<file path="src/rtl/relu_quant_pool.sv">
// ReLU + rounding requantisation + saturation, then 2x2 stride-2 max pooling over a raster stream.
// Define RELU_QUANT_POOL_BYPASS_EN to drop pooling and forward every quantised pixel.
module relu_quant_pool #(
  parameter int unsigned WDP_Q       = 17,
  parameter int unsigned WDP         = 9,
  parameter int unsigned QUANT_SHIFT = 4,
  parameter int unsigned FM_W        = 24,
  parameter int unsigned FM_H        = 24
) (
  input  logic                    clk,
  input  logic                    rstn,
  input  logic                    clr,
  input  logic                    d_en,
  input  logic signed [WDP_Q-1:0] d,
  output logic                    q_en,
  output logic [WDP-1:0]          q,
  output logic                    frame_done
);

  if ((FM_W % 2) != 0 || FM_W < 2 || (FM_H % 2) != 0 || FM_H < 2 || QUANT_SHIFT == 0)
  begin : gen_param_err
    $error("relu_quant_pool: FM_W/FM_H must be even and >= 2, QUANT_SHIFT must be >= 1");
  end

  localparam int unsigned ColW = (FM_W > 2) ? $clog2(FM_W) : 1;
  localparam int unsigned RowW = (FM_H > 2) ? $clog2(FM_H) : 1;

  localparam logic [WDP_Q:0] RndAdd  = (WDP_Q+1)'(1) << (QUANT_SHIFT - 1);
  localparam logic [WDP_Q:0] MaxWide = (WDP_Q+1)'((1 << (WDP - 1)) - 1);
  localparam logic [WDP-1:0] MaxQ    = WDP'((1 << (WDP - 1)) - 1);

  logic [WDP_Q:0]  rnd, shifted;
  logic [WDP-1:0]  quant;
  logic            v1_d, v1_q;
  logic [WDP-1:0]  val_d, val_q;
  logic [ColW-1:0] col_d, col_q;
  logic [RowW-1:0] row_d, row_q;
  logic            col_last, row_last;
  logic [WDP-1:0]  out_d, out_q;
  logic            out_en_d, out_en_q;
  logic            fd_d, fd_q;

  // Rounding add is done one bit wider so the largest positive input cannot wrap.
  always_comb begin
    rnd     = {1'b0, d} + RndAdd;
    shifted = rnd >> QUANT_SHIFT;
    if (d[WDP_Q-1]) begin
      quant = '0;
    end else if (shifted > MaxWide) begin
      quant = MaxQ;
    end else begin
      quant = shifted[WDP-1:0];
    end
  end

  always_comb begin
    v1_d  = d_en & ~clr;
    val_d = (d_en & ~clr) ? quant : val_q;
  end

  assign col_last = (col_q == ColW'(FM_W - 1));
  assign row_last = (row_q == RowW'(FM_H - 1));

  // Counters track the position of the pixel currently held in stage 1.
  always_comb begin
    col_d = col_q;
    row_d = row_q;
    if (clr) begin
      col_d = '0;
      row_d = '0;
    end else if (v1_q) begin
      if (col_last) begin
        col_d = '0;
        row_d = row_last ? '0 : row_q + 1'b1;
      end else begin
        col_d = col_q + 1'b1;
      end
    end
  end

`ifdef RELU_QUANT_POOL_BYPASS_EN
  always_comb begin
    out_d    = out_q;
    out_en_d = 1'b0;
    fd_d     = 1'b0;
    if (!clr && v1_q) begin
      out_d    = val_q;
      out_en_d = 1'b1;
      fd_d     = row_last && col_last;
    end
  end
`else
  localparam int unsigned LbW = (ColW > 1) ? ColW - 1 : 1;
  localparam int unsigned LbD = FM_W / 2;

  logic [WDP-1:0] hold_d, hold_q;
  logic [WDP-1:0] lb_q [LbD];
  logic [LbW-1:0] lb_idx;
  logic [WDP-1:0] lb_rd, pair_max;
  logic           lb_we;

  always_comb begin
    lb_idx   = LbW'(col_q >> 1);
    lb_rd    = lb_q[lb_idx];
    pair_max = (hold_q > val_q) ? hold_q : val_q;
    hold_d   = hold_q;
    lb_we    = 1'b0;
    out_d    = out_q;
    out_en_d = 1'b0;
    fd_d     = 1'b0;
    if (clr) begin
      hold_d = '0;
    end else if (v1_q) begin
      if (!col_q[0]) begin
        hold_d = val_q;
      end else if (!row_q[0]) begin
        lb_we = 1'b1;
      end else begin
        out_d    = (pair_max > lb_rd) ? pair_max : lb_rd;
        out_en_d = 1'b1;
        fd_d     = row_last && col_last;
      end
    end
  end

  always_ff @(posedge clk or negedge rstn) begin
    if (!rstn) begin
      hold_q <= '0;
    end else begin
      hold_q <= hold_d;
    end
  end

  // Even rows always fill an entry before the odd row reads it, so no reset is needed.
  always_ff @(posedge clk) begin
    if (lb_we) begin
      lb_q[lb_idx] <= pair_max;
    end
  end
`endif

  always_ff @(posedge clk or negedge rstn) begin
    if (!rstn) begin
      v1_q     <= 1'b0;
      val_q    <= '0;
      col_q    <= '0;
      row_q    <= '0;
      out_q    <= '0;
      out_en_q <= 1'b0;
      fd_q     <= 1'b0;
    end else begin
      v1_q     <= v1_d;
      val_q    <= val_d;
      col_q    <= col_d;
      row_q    <= row_d;
      out_q    <= out_d;
      out_en_q <= out_en_d;
      fd_q     <= fd_d;
    end
  end

  assign q          = out_q;
  assign q_en       = out_en_q;
  assign frame_done = fd_q;

endmodule
</file>
<file path="config.mk">
export PLATFORM = ihp-sg13g2
export DESIGN_NAME = relu_quant_pool
export DESIGN_NICKNAME = d
export VERILOG_FILES = /design/src/rtl/relu_quant_pool.sv
export SDC_FILE = /design/constraint.sdc
export NUM_CORES = 1
export LEC_CHECK = 0
export BUFFER_PORTS_ARGS = -buffer_cell sg13g2_buf_4
export CAP_MARGIN = 20
export CORE_UTILIZATION = 50
export CTS_CLUSTER_SIZE = 6
export DETAILED_ROUTE_END_ITERATION = 8
export PLACE_DENSITY = 0.72
export SYNTH_ARGS = -nofsm -noshare
export SYNTH_HDL_FRONTEND = slang
export SYNTH_SLANG_ARGS = --single-unit
</file>
<file path="constraint.sdc">
create_clock -name clk -period 2.13 [get_ports clk]
set_input_delay 0.1065 -clock clk [delete_from_list [all_inputs] [get_ports clk]]
set_output_delay 0.1065 -clock clk [all_outputs]
set_load 0.05 [all_outputs]
</file>
# Yosys cells after proc, flatten, opt, wreduce, memory -nomap -nowiden
# Memory sizes are Yosys's and may differ from the RTL's.
# Index checks and enable logic that the tools add are counted.
[word_totals]
ram_bits = 108
register_bits = 40
in_bits = 21
mem_count = 1
[mem_list]
columns = ["name", "depth", "width", "read_ports", "rd_clocked_by_memory_dff", "wr", "line", "rtl"]
rows = [
  ["lb_q", 12, 9, 1, 0, 1, "97", "logic [WDP-1:0] lb_q [LbD];"],
]
[op_classes]
addsub = 3
order_cmp = 3
eq_ne = 3
n_mux = 28
n_reduce_logical = 6
bitwise = 2
[ops]
columns = ["cell", "count"]
rows = [
  ["9-bit 2-to-1 mux", 7],
  ["5-bit 2-to-1 mux", 7],
  ["17-bit by 4-bit adder with 18-bit output (second input constant)", 1],
  ["9-bit > comparator", 2],
  ["14-bit by 8-bit > comparator with 1-bit output (second input constant)", 1],
  ["1-bit 2-to-1 mux", 14],
  ["5-bit by 1-bit adder with 5-bit output (second input constant)", 2],
  ["5-bit equality test (second input constant)", 2],
  ["2-bit AND reduction", 2],
  ["4-bit AND reduction", 1],
  ["2-bit nonzero test", 2],
  ["2-bit != test (second input constant)", 1],
  ["1-bit bitwise AND", 1],
  ["1-bit logical AND", 1],
  ["1-bit inverter", 1],
]

# Depth between registers and ports, before layout
# Gate-level depths: netlist (run 1).
[logic_depth]
depth_word = 6
mapped_depth = 16
ltp_nobuf = 11

# Least setup slack after synthesis (run 1)
# Ideal clock, no wire load.
[synth_timing]
path_type = "reg-to-reg"
startpoint = "register val_q[1]"
endpoint = "register out_q[6] (netlist: q[6])"
path_stages_with_launch = 17
slack_ns = 0.085
arrival_ns = 1.924
setup_time_ns = 0.120
required_time_ns = 2.010
n_path_buf = 5
synth_period_minus_slack_ns = 2.045
cell_sequence = "dfrbpq_1 > buf_8 > nor2b_1 > a221oi_1 > a221oi_1 > a221oi_1 > buf_8 > mux2_2 > buf_8 > xnor2_1 > nand4_1 > o21ai_1 > a22oi_1 > buf_4 > buf_16 > or4_1 > nand3_1"
[synth_via]
elab_chain_len = 4
[synth_lines]
columns = ["element", "line", "rtl"]
rows = [
  ["start: declaration", "35", "logic [WDP-1:0] val_d, val_q;"],
  ["start signal: assignment", "153", "val_q <= val_d;"],
  ["9-bit > comparator", "105", "pair_max = (hold_q > val_q) ? hold_q : val_q;"],
  ["9-bit 2-to-1 mux *", "105", ""],
  ["9-bit > comparator", "119", "out_d = (pair_max > lb_rd) ? pair_max : lb_rd;"],
  ["9-bit 2-to-1 mux *", "119", ""],
  ["end signal: assignment", "156", "out_q <= out_d;"],
  ["end: declaration", "39", "logic [WDP-1:0] out_d, out_q;"],
]
# Every way passes the cells marked *; elsewhere a longest branch is shown, timed or not.
# A chain may end at the register's enable or synchronous reset.

# Worst setup path after layout (run 1)
[layout_timing]
startpoint = "register col_q[2]"
endpoint = "register out_q[1] (netlist: q[1])"
[layout_via]
elab_chain_len = 3
[layout_lines]
columns = ["element", "line", "rtl"]
rows = [
  ["start: declaration", "36", "logic [ColW-1:0] col_d, col_q;"],
  ["start signal: assignment", "154", "col_q <= col_d;"],
  ["memory read 12 x 9 bit *", "n/a", ""],
  ["9-bit > comparator", "119", ""],
  ["9-bit 2-to-1 mux *", "119", ""],
]
# Marks and branches as above.

==> results of run 1 <==
## worst min-delay path by stage
stage | startpoint | slack [ns] | endpoint
finish | d[7] | 0.06 | val_q[3]$_DFFE_PN0P_
global route | d[7] | 0.07 | val_q[3]$_DFFE_PN0P_
CTS | d[7] | 0.05 | val_q[3]$_DFFE_PN0P_
detailed placement | row_q[3]$_DFFE_PN0P_ | 0.29 | frame_done$_DFF_PN0_
global placement | row_q[3]$_DFFE_PN0P_ | 0.28 | frame_done$_DFF_PN0_
floorplan | rstn | 0.20 | col_q[0]$_DFFE_PN0P_
## cell usage in the layout (no fill, tap or decap), types with 12 or more instances in the layout
master    count
tiehi       108
nand3_1      15
inv_1        34
nand2b_1     23
o21ai_1      22
dfrbpq_1    143
nand2_1      55
buf_8        37
buf_4        31
nor2_1      120
nor2b_1      17
a21oi_1     121
mux2_1       34
buf_1       102
buf_2        12
mux4_1       25
buf_16       16
## logic make-up after synthesis
logic type	after synthesis
AO/OA/AOI/OAI	165
multiplexers	61
buffers and inverters	86
XOR/XNOR	18
AND/OR/NAND/NOR	275
flip-flops	147
other	1
## final cells by class
| cell class | instances | area (um2) |
|---|---|---|
| timing repair buffer | 151 | 1430 |
| sequential | 147 | 7210 |
| fill | 1332 | 10100 |
| clock inverter | 13 | 70.8 |
| inverter | 21 | 114 |
| multi-input combinational | 519 | 5730 |
| tie | 108 | 784 |
| clock buffer | 49 | 1500 |
## per-stage QoR
stage                     setup slack [ns]  power (mW)
after floorplan                     0.0854        4.50
after global routing                -0.171        8.13
after CTS                         0.000514        7.91
final                             -0.00777        7.89
after global placement              0.0304        4.66
after detailed placement           0.00470        4.67
## report_power, final
part	switching, mW	internal [mW]
combinational	0.414	0.334
sequential	0.0430	3.87
clock	0.985	2.24
total	1.44	6.45
## what timing repair did
action | in CTS | in global routing
endpoints found under the hold margin | 7 | 0
endpoints found under the setup margin | 3 | 8
cloned | 0 | 0
pin swaps | 3 | 16
setup buffers | 2 | 0
hold buffers | 2 | 0
resized for setup | 3 | 3
## layer usage
layer,track usage (%),share of wire (%)
Metal5,0,0
Metal4,0.122,1.9
Metal3,14.0,45
Metal2,20.5,53
## state kept, by name, indices dropped and copies added (netlist names)
signal and flops:
col_q 5, frame_done 1, hold_q 9, lb_q 108
q 9, q_en 1, row_q 5, v1_q 1
val_q 8
## worst max-delay path: stages, from the launching register on
cell and delay (ns):
dfrbpq_1 0.20, buf_2 0.16, buf_2 0.14, mux4_1 0.15
and2_1 0.08, a221oi_1 0.08, buf_1 0.19, a22oi_1 0.11
mux2_1 0.14, a221oi_1 0.15, a22oi_1 0.09, a22oi_1 0.16
buf_4 0.16, or4_1 0.09, nand3_1 0.08
==> impl_metrics.yaml, run 1 <==
run_status:
  run_status: "finished with violations"
  violations: "fanout limit, setup timing"
route:
  remaining_drc_errors: 0
  metal4_length_um: 472
  drt_pass1_iterations: 4
  drtIter0Drc: 270
  wl_metal3_mm: 11.1
  ant_nets: 0
  detail_route.wl_per_cell_um: 24.4
  vias_per_cell: 5.85
  metal2_length_mm: 13.0
  finalWirelength_mm: 24.6
  vias: 5896
sta:
  whs_ns: 0.0633
  setup_viol: 2
  drv_slew: 0
  fin_ws_ns: -0.00777
  setup_tns_ns: -0.0101
  fmax_mhz: 468
  drv_fanout: 1
  period_share_pct: 100
  rsz0062_at_grt: "true"
  relSlewSlack_pct: 82.0
  timing.final.crit_period_ns: 2.14
  skew_ns: 0.0142
  hold_viol_final: 0
  max_slew.worst_pin.slew_ns: 0.450
grt:
  grt_pass1_wl_mm: 39.8
  antenna_found_initial: 0
  grt_pass1_vias: 6212
  grt_max_degree: 17
  grt_overflow: 0
  grt_use_total_pct: 8.51
clock_network:
  clkLatencyLatePin_ns: 0.37
  cts_tree: "built"
  cts-root-buf: "buf_8"
  clockBufferDepth: 3
  numCtsBuffers: 49
  clock_sink_count: 147
  clk_pin_slew_worst_paths_ns: 0.03
  h-tree-depth: 5
place:
  port_buffers: 28
  dp_cells: 942
  place_hpwl_mm: 18.1
  gp_congestion: 0.535
  place_area_um2: 15200
power_and_ir_drop:
  ir_worst_vdd_mv: 6.15
  p_per_area_nw_per_um2: 469
  power.leakage_nw: 740
yosys:
  ys_ff_latch: 147
  synth_area_leaders: "dfrbpq_1, a21oi_1, mux4_1"
  yosysMostFrequentCell: "dfrbpq_1"
  yosys.area_share.xor_xnor_pct: 1.90
  syn_area_per_cell_um2: 18.3
  syn_inst: 753
  yosys_warnings: 1
  seq_area_frac_synth_pct: 52.3
  synth_compound_gate_area_share_pct: 11.5
  synth_top_area_share_pct: 52.3
  synth.area.mux_share_pct: 11.7
  ys.flop_type: "dfrbpq_1"
  synth_simple_gate_area_share_pct: 16.6
  synth.cell_area_um2: 13800
  synth_cell_type_count: 35
  synth_comb_area_leader: "simple AND/OR/NAND/NOR gates"
  synth_top_cell_by_area: "dfrbpq_1"
  yosys-top-cells-count: "dfrbpq_1, a21oi_1, nor2_1"
worst_setup_path:
  reg2reg_slack_ns: -0.008
  cp.required_ns: 2.36
  cp-startpoint: "col_q[2]$_DFFE_PN0P_"
  path_max_fanout: 8
  cp-end-kind: "flip-flop"
  reg2reg_to: "q[1]$_DFFE_PN0P_"
  critPathCapture: "q[1]$_DFFE_PN0P_"
  r2r.worst_path.cells: 14
  cp-start-kind: "flip-flop"
  cp.arrival_ns: 2.36
  crit_type: "flip-flop to flip-flop"
  regToRegStartpoint: "col_q[2]$_DFFE_PN0P_"
final_layout:
  design_area_um2: 16800
  drive_gt1_share_pct: 10.3
  nNetsFinal: 1018
  fin_cells: 1008
  antenna_cells: 0
  area_growth_pct: 22.4
  post-route-util_pct: 62.5
die:
  ioPinCount: 32
  start_util_pct: 51.1
  die_width_um: 201
  taps: 0
  dieArea_um2: 40300
  core_um2: 26900
  rows: 43
  die_h_um: 201
hold_path:
  worst_hold_path_type: "input port to flip-flop"
  hold_depth: 5
job:
  maxCapViolCount: 0
Note: power is estimated with default switching activity, not from simulation.
==> run 2, diff against run 1 <==
--- a/config.mk
+++ b/config.mk
@@ -7,10 +7,11 @@
 export LEC_CHECK = 0
 export BUFFER_PORTS_ARGS = -buffer_cell sg13g2_buf_4
 export CAP_MARGIN = 20
-export CORE_UTILIZATION = 50
+export CORE_UTILIZATION = 35
+export CTS_BUF_LIST = sg13g2_buf_8
 export CTS_CLUSTER_SIZE = 6
 export DETAILED_ROUTE_END_ITERATION = 8
-export PLACE_DENSITY = 0.72
+export PLACE_DENSITY = 0.51
 export SYNTH_ARGS = -nofsm -noshare
 export SYNTH_HDL_FRONTEND = slang
 export SYNTH_SLANG_ARGS = --single-unit
==> run 2 against run 1 <==
  * The flow still finishes with violations (fanout limit, setup timing)
  * Sequential cell count stayed put
  * First-iteration DRC count down 30%
  * Design area decreased by 0.99%
  * Via count increased by 0.25%
  * Utilization fell by 20 points
  * Combinational power rose by 8.1%
  * Clock power fell by 20%
  * Clock skew down 0.0046 ns
  * Non-clock buffer count increased by 17
  * Hold slack improved by 0.059 ns
  * Critical path depth is the same
  * Die area up 35%
  * Critical endpoint is now q[0]$_DFFE_PN0P_
  * Largest power group unchanged
==> impl_metrics.yaml, run 2 (same netlist as run 1, synthesis figures left out) <==
hold_path:
  min_from: "d[3]"
  worst_hold_path_type: "input port to flip-flop"
sta:
  relSlewSlack_pct: 85.6
  whs_ns: 0.122
  hold_viol_final: 0
  drv_slew: 0
  timing.final.crit_period_ns: 2.15
  max_slew.worst_pin.slew_ns: 0.362
  setup_viol: 1
  skew_ns: 0.00954
  fin_ws_ns: -0.0155
  rsz0062_at_grt: "true"
  drv_fanout: 1
  fmax_mhz: 466
  period_share_pct: 101
power_and_ir_drop:
  power.leakage_nw: 1470
  p_clk_share_pct: 35.5
  p_per_area_nw_per_um2: 439
  switching_share_pct: 18.8
  finalPower_mw: 7.31
  netSwitchingPower_mw: 1.38
  intPower_mw: 5.94
  combPwrFrac_pct: 11.1
  ir_worst_vdd_mv: 14.6
  seq_power_share_pct: 53.5
final_layout:
  area_growth_pct: 21.2
  largest_reg_flops: 108
  regMostFlops: "lb_q"
  nFillCells: 2375
  nNetsFinal: 1035
  drive_gt1_share_pct: 11.2
  antenna_cells: 0
  layout_common_cells: "dfrbpq_1, a21oi_1, nor2_1, buf_1, tiehi"
  final_common_cell: "dfrbpq_1"
grt:
  grt_pass1_wl_mm: 40.4
  grt_pass1_vias: 6239
  grt_use_total_pct: 6.44
  antenna_found_initial: 0
  grt_max_degree: 17
  grt_overflow: 0
worst_setup_path:
  cp-startpoint: "hold_q[5]$_DFFE_PN0P_"
  cp.required_ns: 2.31
  path_max_fanout: 7
  cp-end-kind: "flip-flop"
  regToRegStartpoint: "hold_q[5]$_DFFE_PN0P_"
  crit_type: "flip-flop to flip-flop"
  cp.arrival_ns: 2.33
  cp-start-kind: "flip-flop"
die:
  ioPinCount: 32
  die_width_um: 233
  die_h_um: 233
  dieArea_um2: 54400
  rows: 52
  start_util_pct: 35.4
  core_um2: 38900
  taps: 0
run_status:
  violations: "fanout limit, setup timing"
  run_status: "finished with violations"
route:
  ant_nets: 0
  detail_route.wl_per_cell_um: 25.0
  drt_pass1_iterations: 4
  vias: 5911
  finalWirelength_mm: 25.6
  drtIter0Drc: 188
  vias_per_cell: 5.77
  remaining_drc_errors: 0
place:
  place_hpwl_mm: 19.3
  gp_congestion: 0.436
  port_buffers: 28
job:
  maxCapViolCount: 0
clock_network:
  clk_pin_slew_worst_paths_ns: 0.03
  clockBufferDepth: 3
  clkLatencyLatePin_ns: 0.31
  numCtsBuffers: 49
  cts-root-buf: "buf_8"
  clock_sink_count: 147
  cts_tree: "built"
  h-tree-depth: 5
[run 2: per-layer routing]
metal / up-vias / wire length [um] / part of all wire [%] / track usage (%)
Metal5: - / 0 / 0 / 0
Metal4: 0 / 430 / 1.7 / 0.0321
Metal3: 57 / 12000 / 47 / 11.2
Metal2: 2686 / 13200 / 51 / 14.9
Metal1: 3168 / - / - / -
[run 2: final cells by class]
cell class	instances	area (um2)	area share, %
clock buffer	49	1160	6.93
clock inverter	13	70.8	0.425
inverter	21	114	0.686
multi-input combinational	519	5730	34.4
sequential	147	7210	43.2
tie	108	784	4.70
timing repair buffer	168	1600	9.61
[run 2: path summary, 6_finish.rpt]
kind | to | slack [ns] | cells past startpoint
max | q[0]$_DFFE_PN0P_ | -0.02 | 14
min | val_q[0]$_DFFE_PN0P_ | 0.12 | 5
max reg2reg | q[0]$_DFFE_PN0P_ | -0.02 | 14
min reg2reg | frame_done$_DFF_PN0_ | 0.29 | 1
max in group asynchronous | val_q[3]$_DFFE_PN0P_ | 1.23 | 4
min in group asynchronous | hold_q[7]$_DFFE_PN0P_ | 0.37 | 2
[run 2: power groups by stage]
stage                     sequential (mW)  clock [mW]  combinational (mW)
after CTS                            3.91        2.64               0.791
after floorplan                      3.93           0               0.567
after global routing                 3.92        2.78               0.905
after detailed placement             3.94           0               0.775
after global placement               3.94           0               0.773
final                                3.91        2.60               0.810
[run 2: stage by stage]
step | cell area, um2 | setup slack, ns | cells | TNS [ns] | utilization (%)
final | 16700 | -0.0155 | 1025 | -0.0155 | 42.9
after global routing | 16700 | -0.232 | 1025 | -1.49 | 42.9
after CTS | 16600 | 0.000341 | 1023 | 0 | 42.8
after detailed placement | 15300 | -0.0261 | 956 | -0.0585 | 39.5
after global placement | 15300 | -0.0232 | 956 | -0.0378 | 39.5
after floorplan | 14500 | 0.0854 | 860 | 0 | -
[run 2: critical path, stage by stage, from the launching register on]
cell and delay, ns:
dfrbpq_2 0.20, nor2b_2 0.14, a221oi_1 0.08, or3_1 0.15, a221oi_1 0.19, buf_1 0.11
mux2_1 0.19, xnor2_1 0.13, or4_1 0.21, o21ai_1 0.10, a22oi_1 0.09, buf_2 0.12
buf_1 0.08, or4_1 0.19, nand3_1 0.04
[run 2: timing repair]
| item | in CTS | in global routing |
|---|---|---|
| resized for setup | 6 | 5 |
| endpoints found under the setup margin | 5 | 16 |
| gates cloned | 0 | 0 |
| hold buffers | 1 | 0 |
| endpoints found under the hold margin | 4 | 0 |
| setup buffers | 4 | 4 |
| pin swaps | 3 | 19 |
==> run 3, diff against run 2 <==
--- a/config.mk
+++ b/config.mk
@@ -7,11 +7,11 @@
 export LEC_CHECK = 0
 export BUFFER_PORTS_ARGS = -buffer_cell sg13g2_buf_4
 export CAP_MARGIN = 20
-export CORE_UTILIZATION = 35
+export CORE_UTILIZATION = 48
 export CTS_BUF_LIST = sg13g2_buf_8
 export CTS_CLUSTER_SIZE = 6
 export DETAILED_ROUTE_END_ITERATION = 8
-export PLACE_DENSITY = 0.51
+export PLACE_DENSITY = 0.67
 export SYNTH_ARGS = -nofsm -noshare
 export SYNTH_HDL_FRONTEND = slang
 export SYNTH_SLANG_ARGS = --single-unit
==> run 3 against run 2 <==
  * The flow still finishes with violations (fanout limit, setup timing)
  * Highest routed layer is now Metal5
  * Largest power group unchanged
  * Register-to-register slack got worse by 0.07 ns
  * Total power fell by 0.53%
  * Worst setup slack got worse by 0.069 ns
  * Non-clock buffer count fell by 12
  * Fmax fell by 3.1%
  * Routed wire length fell by 0.46%
  * Utilization rose by 16 points
==> impl_metrics.yaml, run 3 (same netlist as run 1, synthesis figures left out) <==
worst_setup_path:
  cp_slowest_cell: "a221oi_1"
  path_buf_inv: 4
  crit_type: "flip-flop to flip-flop"
  r2r.worst_path.cells: 15
  cp.required_ns: 2.31
  reg2reg_slack_ns: -0.08
  cp-end-kind: "flip-flop"
  reg2reg_to: "q[4]$_DFFE_PN0P_"
  critPathMaxStageDelay_ns: 0.21
  cp.arrival_ns: 2.39
  critPathTopFamily: "simple AND/OR/NAND/NOR gates"
  regToRegStartpoint: "val_q[5]$_DFFE_PN0P_"
  cp-start-kind: "flip-flop"
  path_max_fanout: 8
  worstPathCellList: "buf_1, nor2b_2, a221oi_1, or3_1, a221oi_1, buf_4, buf_8, mux2_1, o21ai_1, or4_1, o21ai_1, a22oi_1, buf_4, or4_1, nand3_1"
sta:
  hold_viol_final: 0
  drv_slew: 0
  setup_viol: 8
  max_slew.worst_pin.slew_ns: 0.580
  fin_ws_ns: -0.0849
  drv_fanout: 1
  timing.final.crit_period_ns: 2.21
  fmax_mhz: 451
  skew_ns: 0.00520
  whs_ns: 0.0823
  relSlewSlack_pct: 76.9
  rsz0062_at_grt: "true"
  period_share_pct: 104
power_and_ir_drop:
  p_per_area_nw_per_um2: 439
  seq_power_share_pct: 53.8
  combPwrFrac_pct: 10.7
  intPower_mw: 5.91
  switching_share_pct: 18.8
  ir_worst_vdd_mv: 5.99
  power.leakage_nw: 811
  netSwitchingPower_mw: 1.36
  p_clk_share_pct: 35.5
grt:
  grt_overflow: 0
  grt_max_degree: 17
  grt_pass1_wl_mm: 40.7
  antenna_found_initial: 0
  grt_pass1_vias: 6271
  grt_use_total_pct: 8.43
route:
  vias_per_cell: 5.98
  drtIter0Drc: 400
  remaining_drc_errors: 0
  vias: 6058
  drt_pass1_iterations: 4
  finalWirelength_mm: 25.5
  detail_route.wl_per_cell_um: 25.1
  ant_nets: 0
die:
  start_util_pct: 49.0
  rows: 44
  die_width_um: 204
  core_um2: 28100
  ioPinCount: 32
  die_h_um: 204
  dieArea_um2: 41700
  taps: 0
clock_network:
  cts_tree: "built"
  clockBufferDepth: 3
  clkLatencyLatePin_ns: 0.31
  clock_sink_count: 147
  h-tree-depth: 5
  clk_pin_slew_worst_paths_ns: 0.03
  numCtsBuffers: 49
  cts-root-buf: "buf_8"
hold_path:
  min_from: "d_en"
  worst_hold_path_type: "input port to flip-flop"
  whs_endpoint: "val_q[1]$_DFFE_PN0P_"
  hold_depth: 4
final_layout:
  final_common_cell: "dfrbpq_1"
  post-route-util_pct: 59.0
  area_growth_pct: 20.6
  fin_cells: 1013
  drive_gt1_share_pct: 10.6
  antenna_cells: 0
  largest_reg_flops: 108
  regMostFlops: "lb_q"
  regArea_um2: 7210
  multiInputGateArea_um2: 5740
  layout_common_cells: "dfrbpq_1, a21oi_1, nor2_1, tiehi, buf_1"
  nFillCells: 1493
  nNetsFinal: 1023
job:
  maxCapViolCount: 0
run_status:
  violations: "fanout limit, setup timing"
  run_status: "finished with violations"
place:
  dp_cells: 933
  place_hpwl_mm: 19.1
  gp_congestion: 0.543
  port_buffers: 28
==> run 3: final cells by class <==
cell class | instances | area share (%)
Multi-Input combinational cell | 519 | 34.6
Clock inverter | 13 | 0.427
Inverter | 21 | 0.689
Clock buffer | 49 | 6.97
Sequential cell | 147 | 43.5
Tie cell | 108 | 4.72
Timing Repair Buffer | 156 | 9.11
==> run 3: what timing repair did <==
action / in CTS / in global routing
setup endpoints to repair: 8 / 8
hold endpoints to repair: 4 / 0
hold buffers: 2 / 0
pin swaps: 14 / 15
resized for setup: 6 / 3
setup buffers: 8 / 8
==> run 3: worst max path at each step <==
| stage | endpoint | startpoint | slack, ns | depth (start not counted) |
|---|---|---|---|---|
| 3_3_place_gp | q[1]$_DFFE_PN0P_ | col_q[2]$_DFFE_PN0P_ | -0.003 | 12 |
| 3_5_place_dp | q[3]$_DFFE_PN0P_ | val_q[5]$_DFFE_PN0P_ | -0.11 | 14 |
| 6_report | q[4]$_DFFE_PN0P_ | val_q[5]$_DFFE_PN0P_ | -0.08 | 15 |
| 5_1_grt | q[4]$_DFFE_PN0P_ | val_q[2]$_DFFE_PN0P_ | -0.26 | 13 |
| 2_1_floorplan | q[6]$_DFFE_PN0P_ | val_q[1]$_DFFE_PN0P_ | 0.09 | 16 |
| 4_1_cts | q[5]$_DFFE_PN0P_ | val_q[6]$_DFFE_PN0P_ | -0.006 | 13 |
==> run 3: tightest hold or removal path, stage by stage <==
cell     delay, ns
buf_4         0.06
nor2b_1       0.09
nand2_1       0.05
o21ai_1       0.04
==> run 3: metal layers <==
| metal | global-route usage (%) | vias to the layer above | wire length (um) |
|---|---|---|---|
| Metal4 | 0.0746 | 2 | 857 |
| Metal2 | 21.1 | 2779 | 13300 |
| Metal5 | 0 | - | 30 |
| Metal3 | 13.4 | 129 | 11200 |
| Metal1 | - | 3148 | - |
==> run 3: per-stage QoR <==
stage	setup WS, ns	area (um2)	power [mW]	TNS [ns]
final	-0.0849	16600	7.28	-0.491
after CTS	-0.00606	16500	7.27	-0.00926
after global placement	-0.00350	15200	4.64	-0.00693
after floorplan	0.0854	14500	4.50	0
after detailed placement	-0.105	15200	4.67	-0.729
after global routing	-0.262	16600	7.53	-1.92
==> run 3: power by group through the flow <==
stage / Clock (mW) / Sequential, mW / Combinational, mW
after floorplan: 0 / 3.93 / 0.567
after global placement: 0 / 3.94 / 0.708
after detailed placement: 0 / 3.94 / 0.732
after CTS: 2.61 / 3.91 / 0.749
after global routing: 2.74 / 3.92 / 0.862
final: 2.58 / 3.91 / 0.776
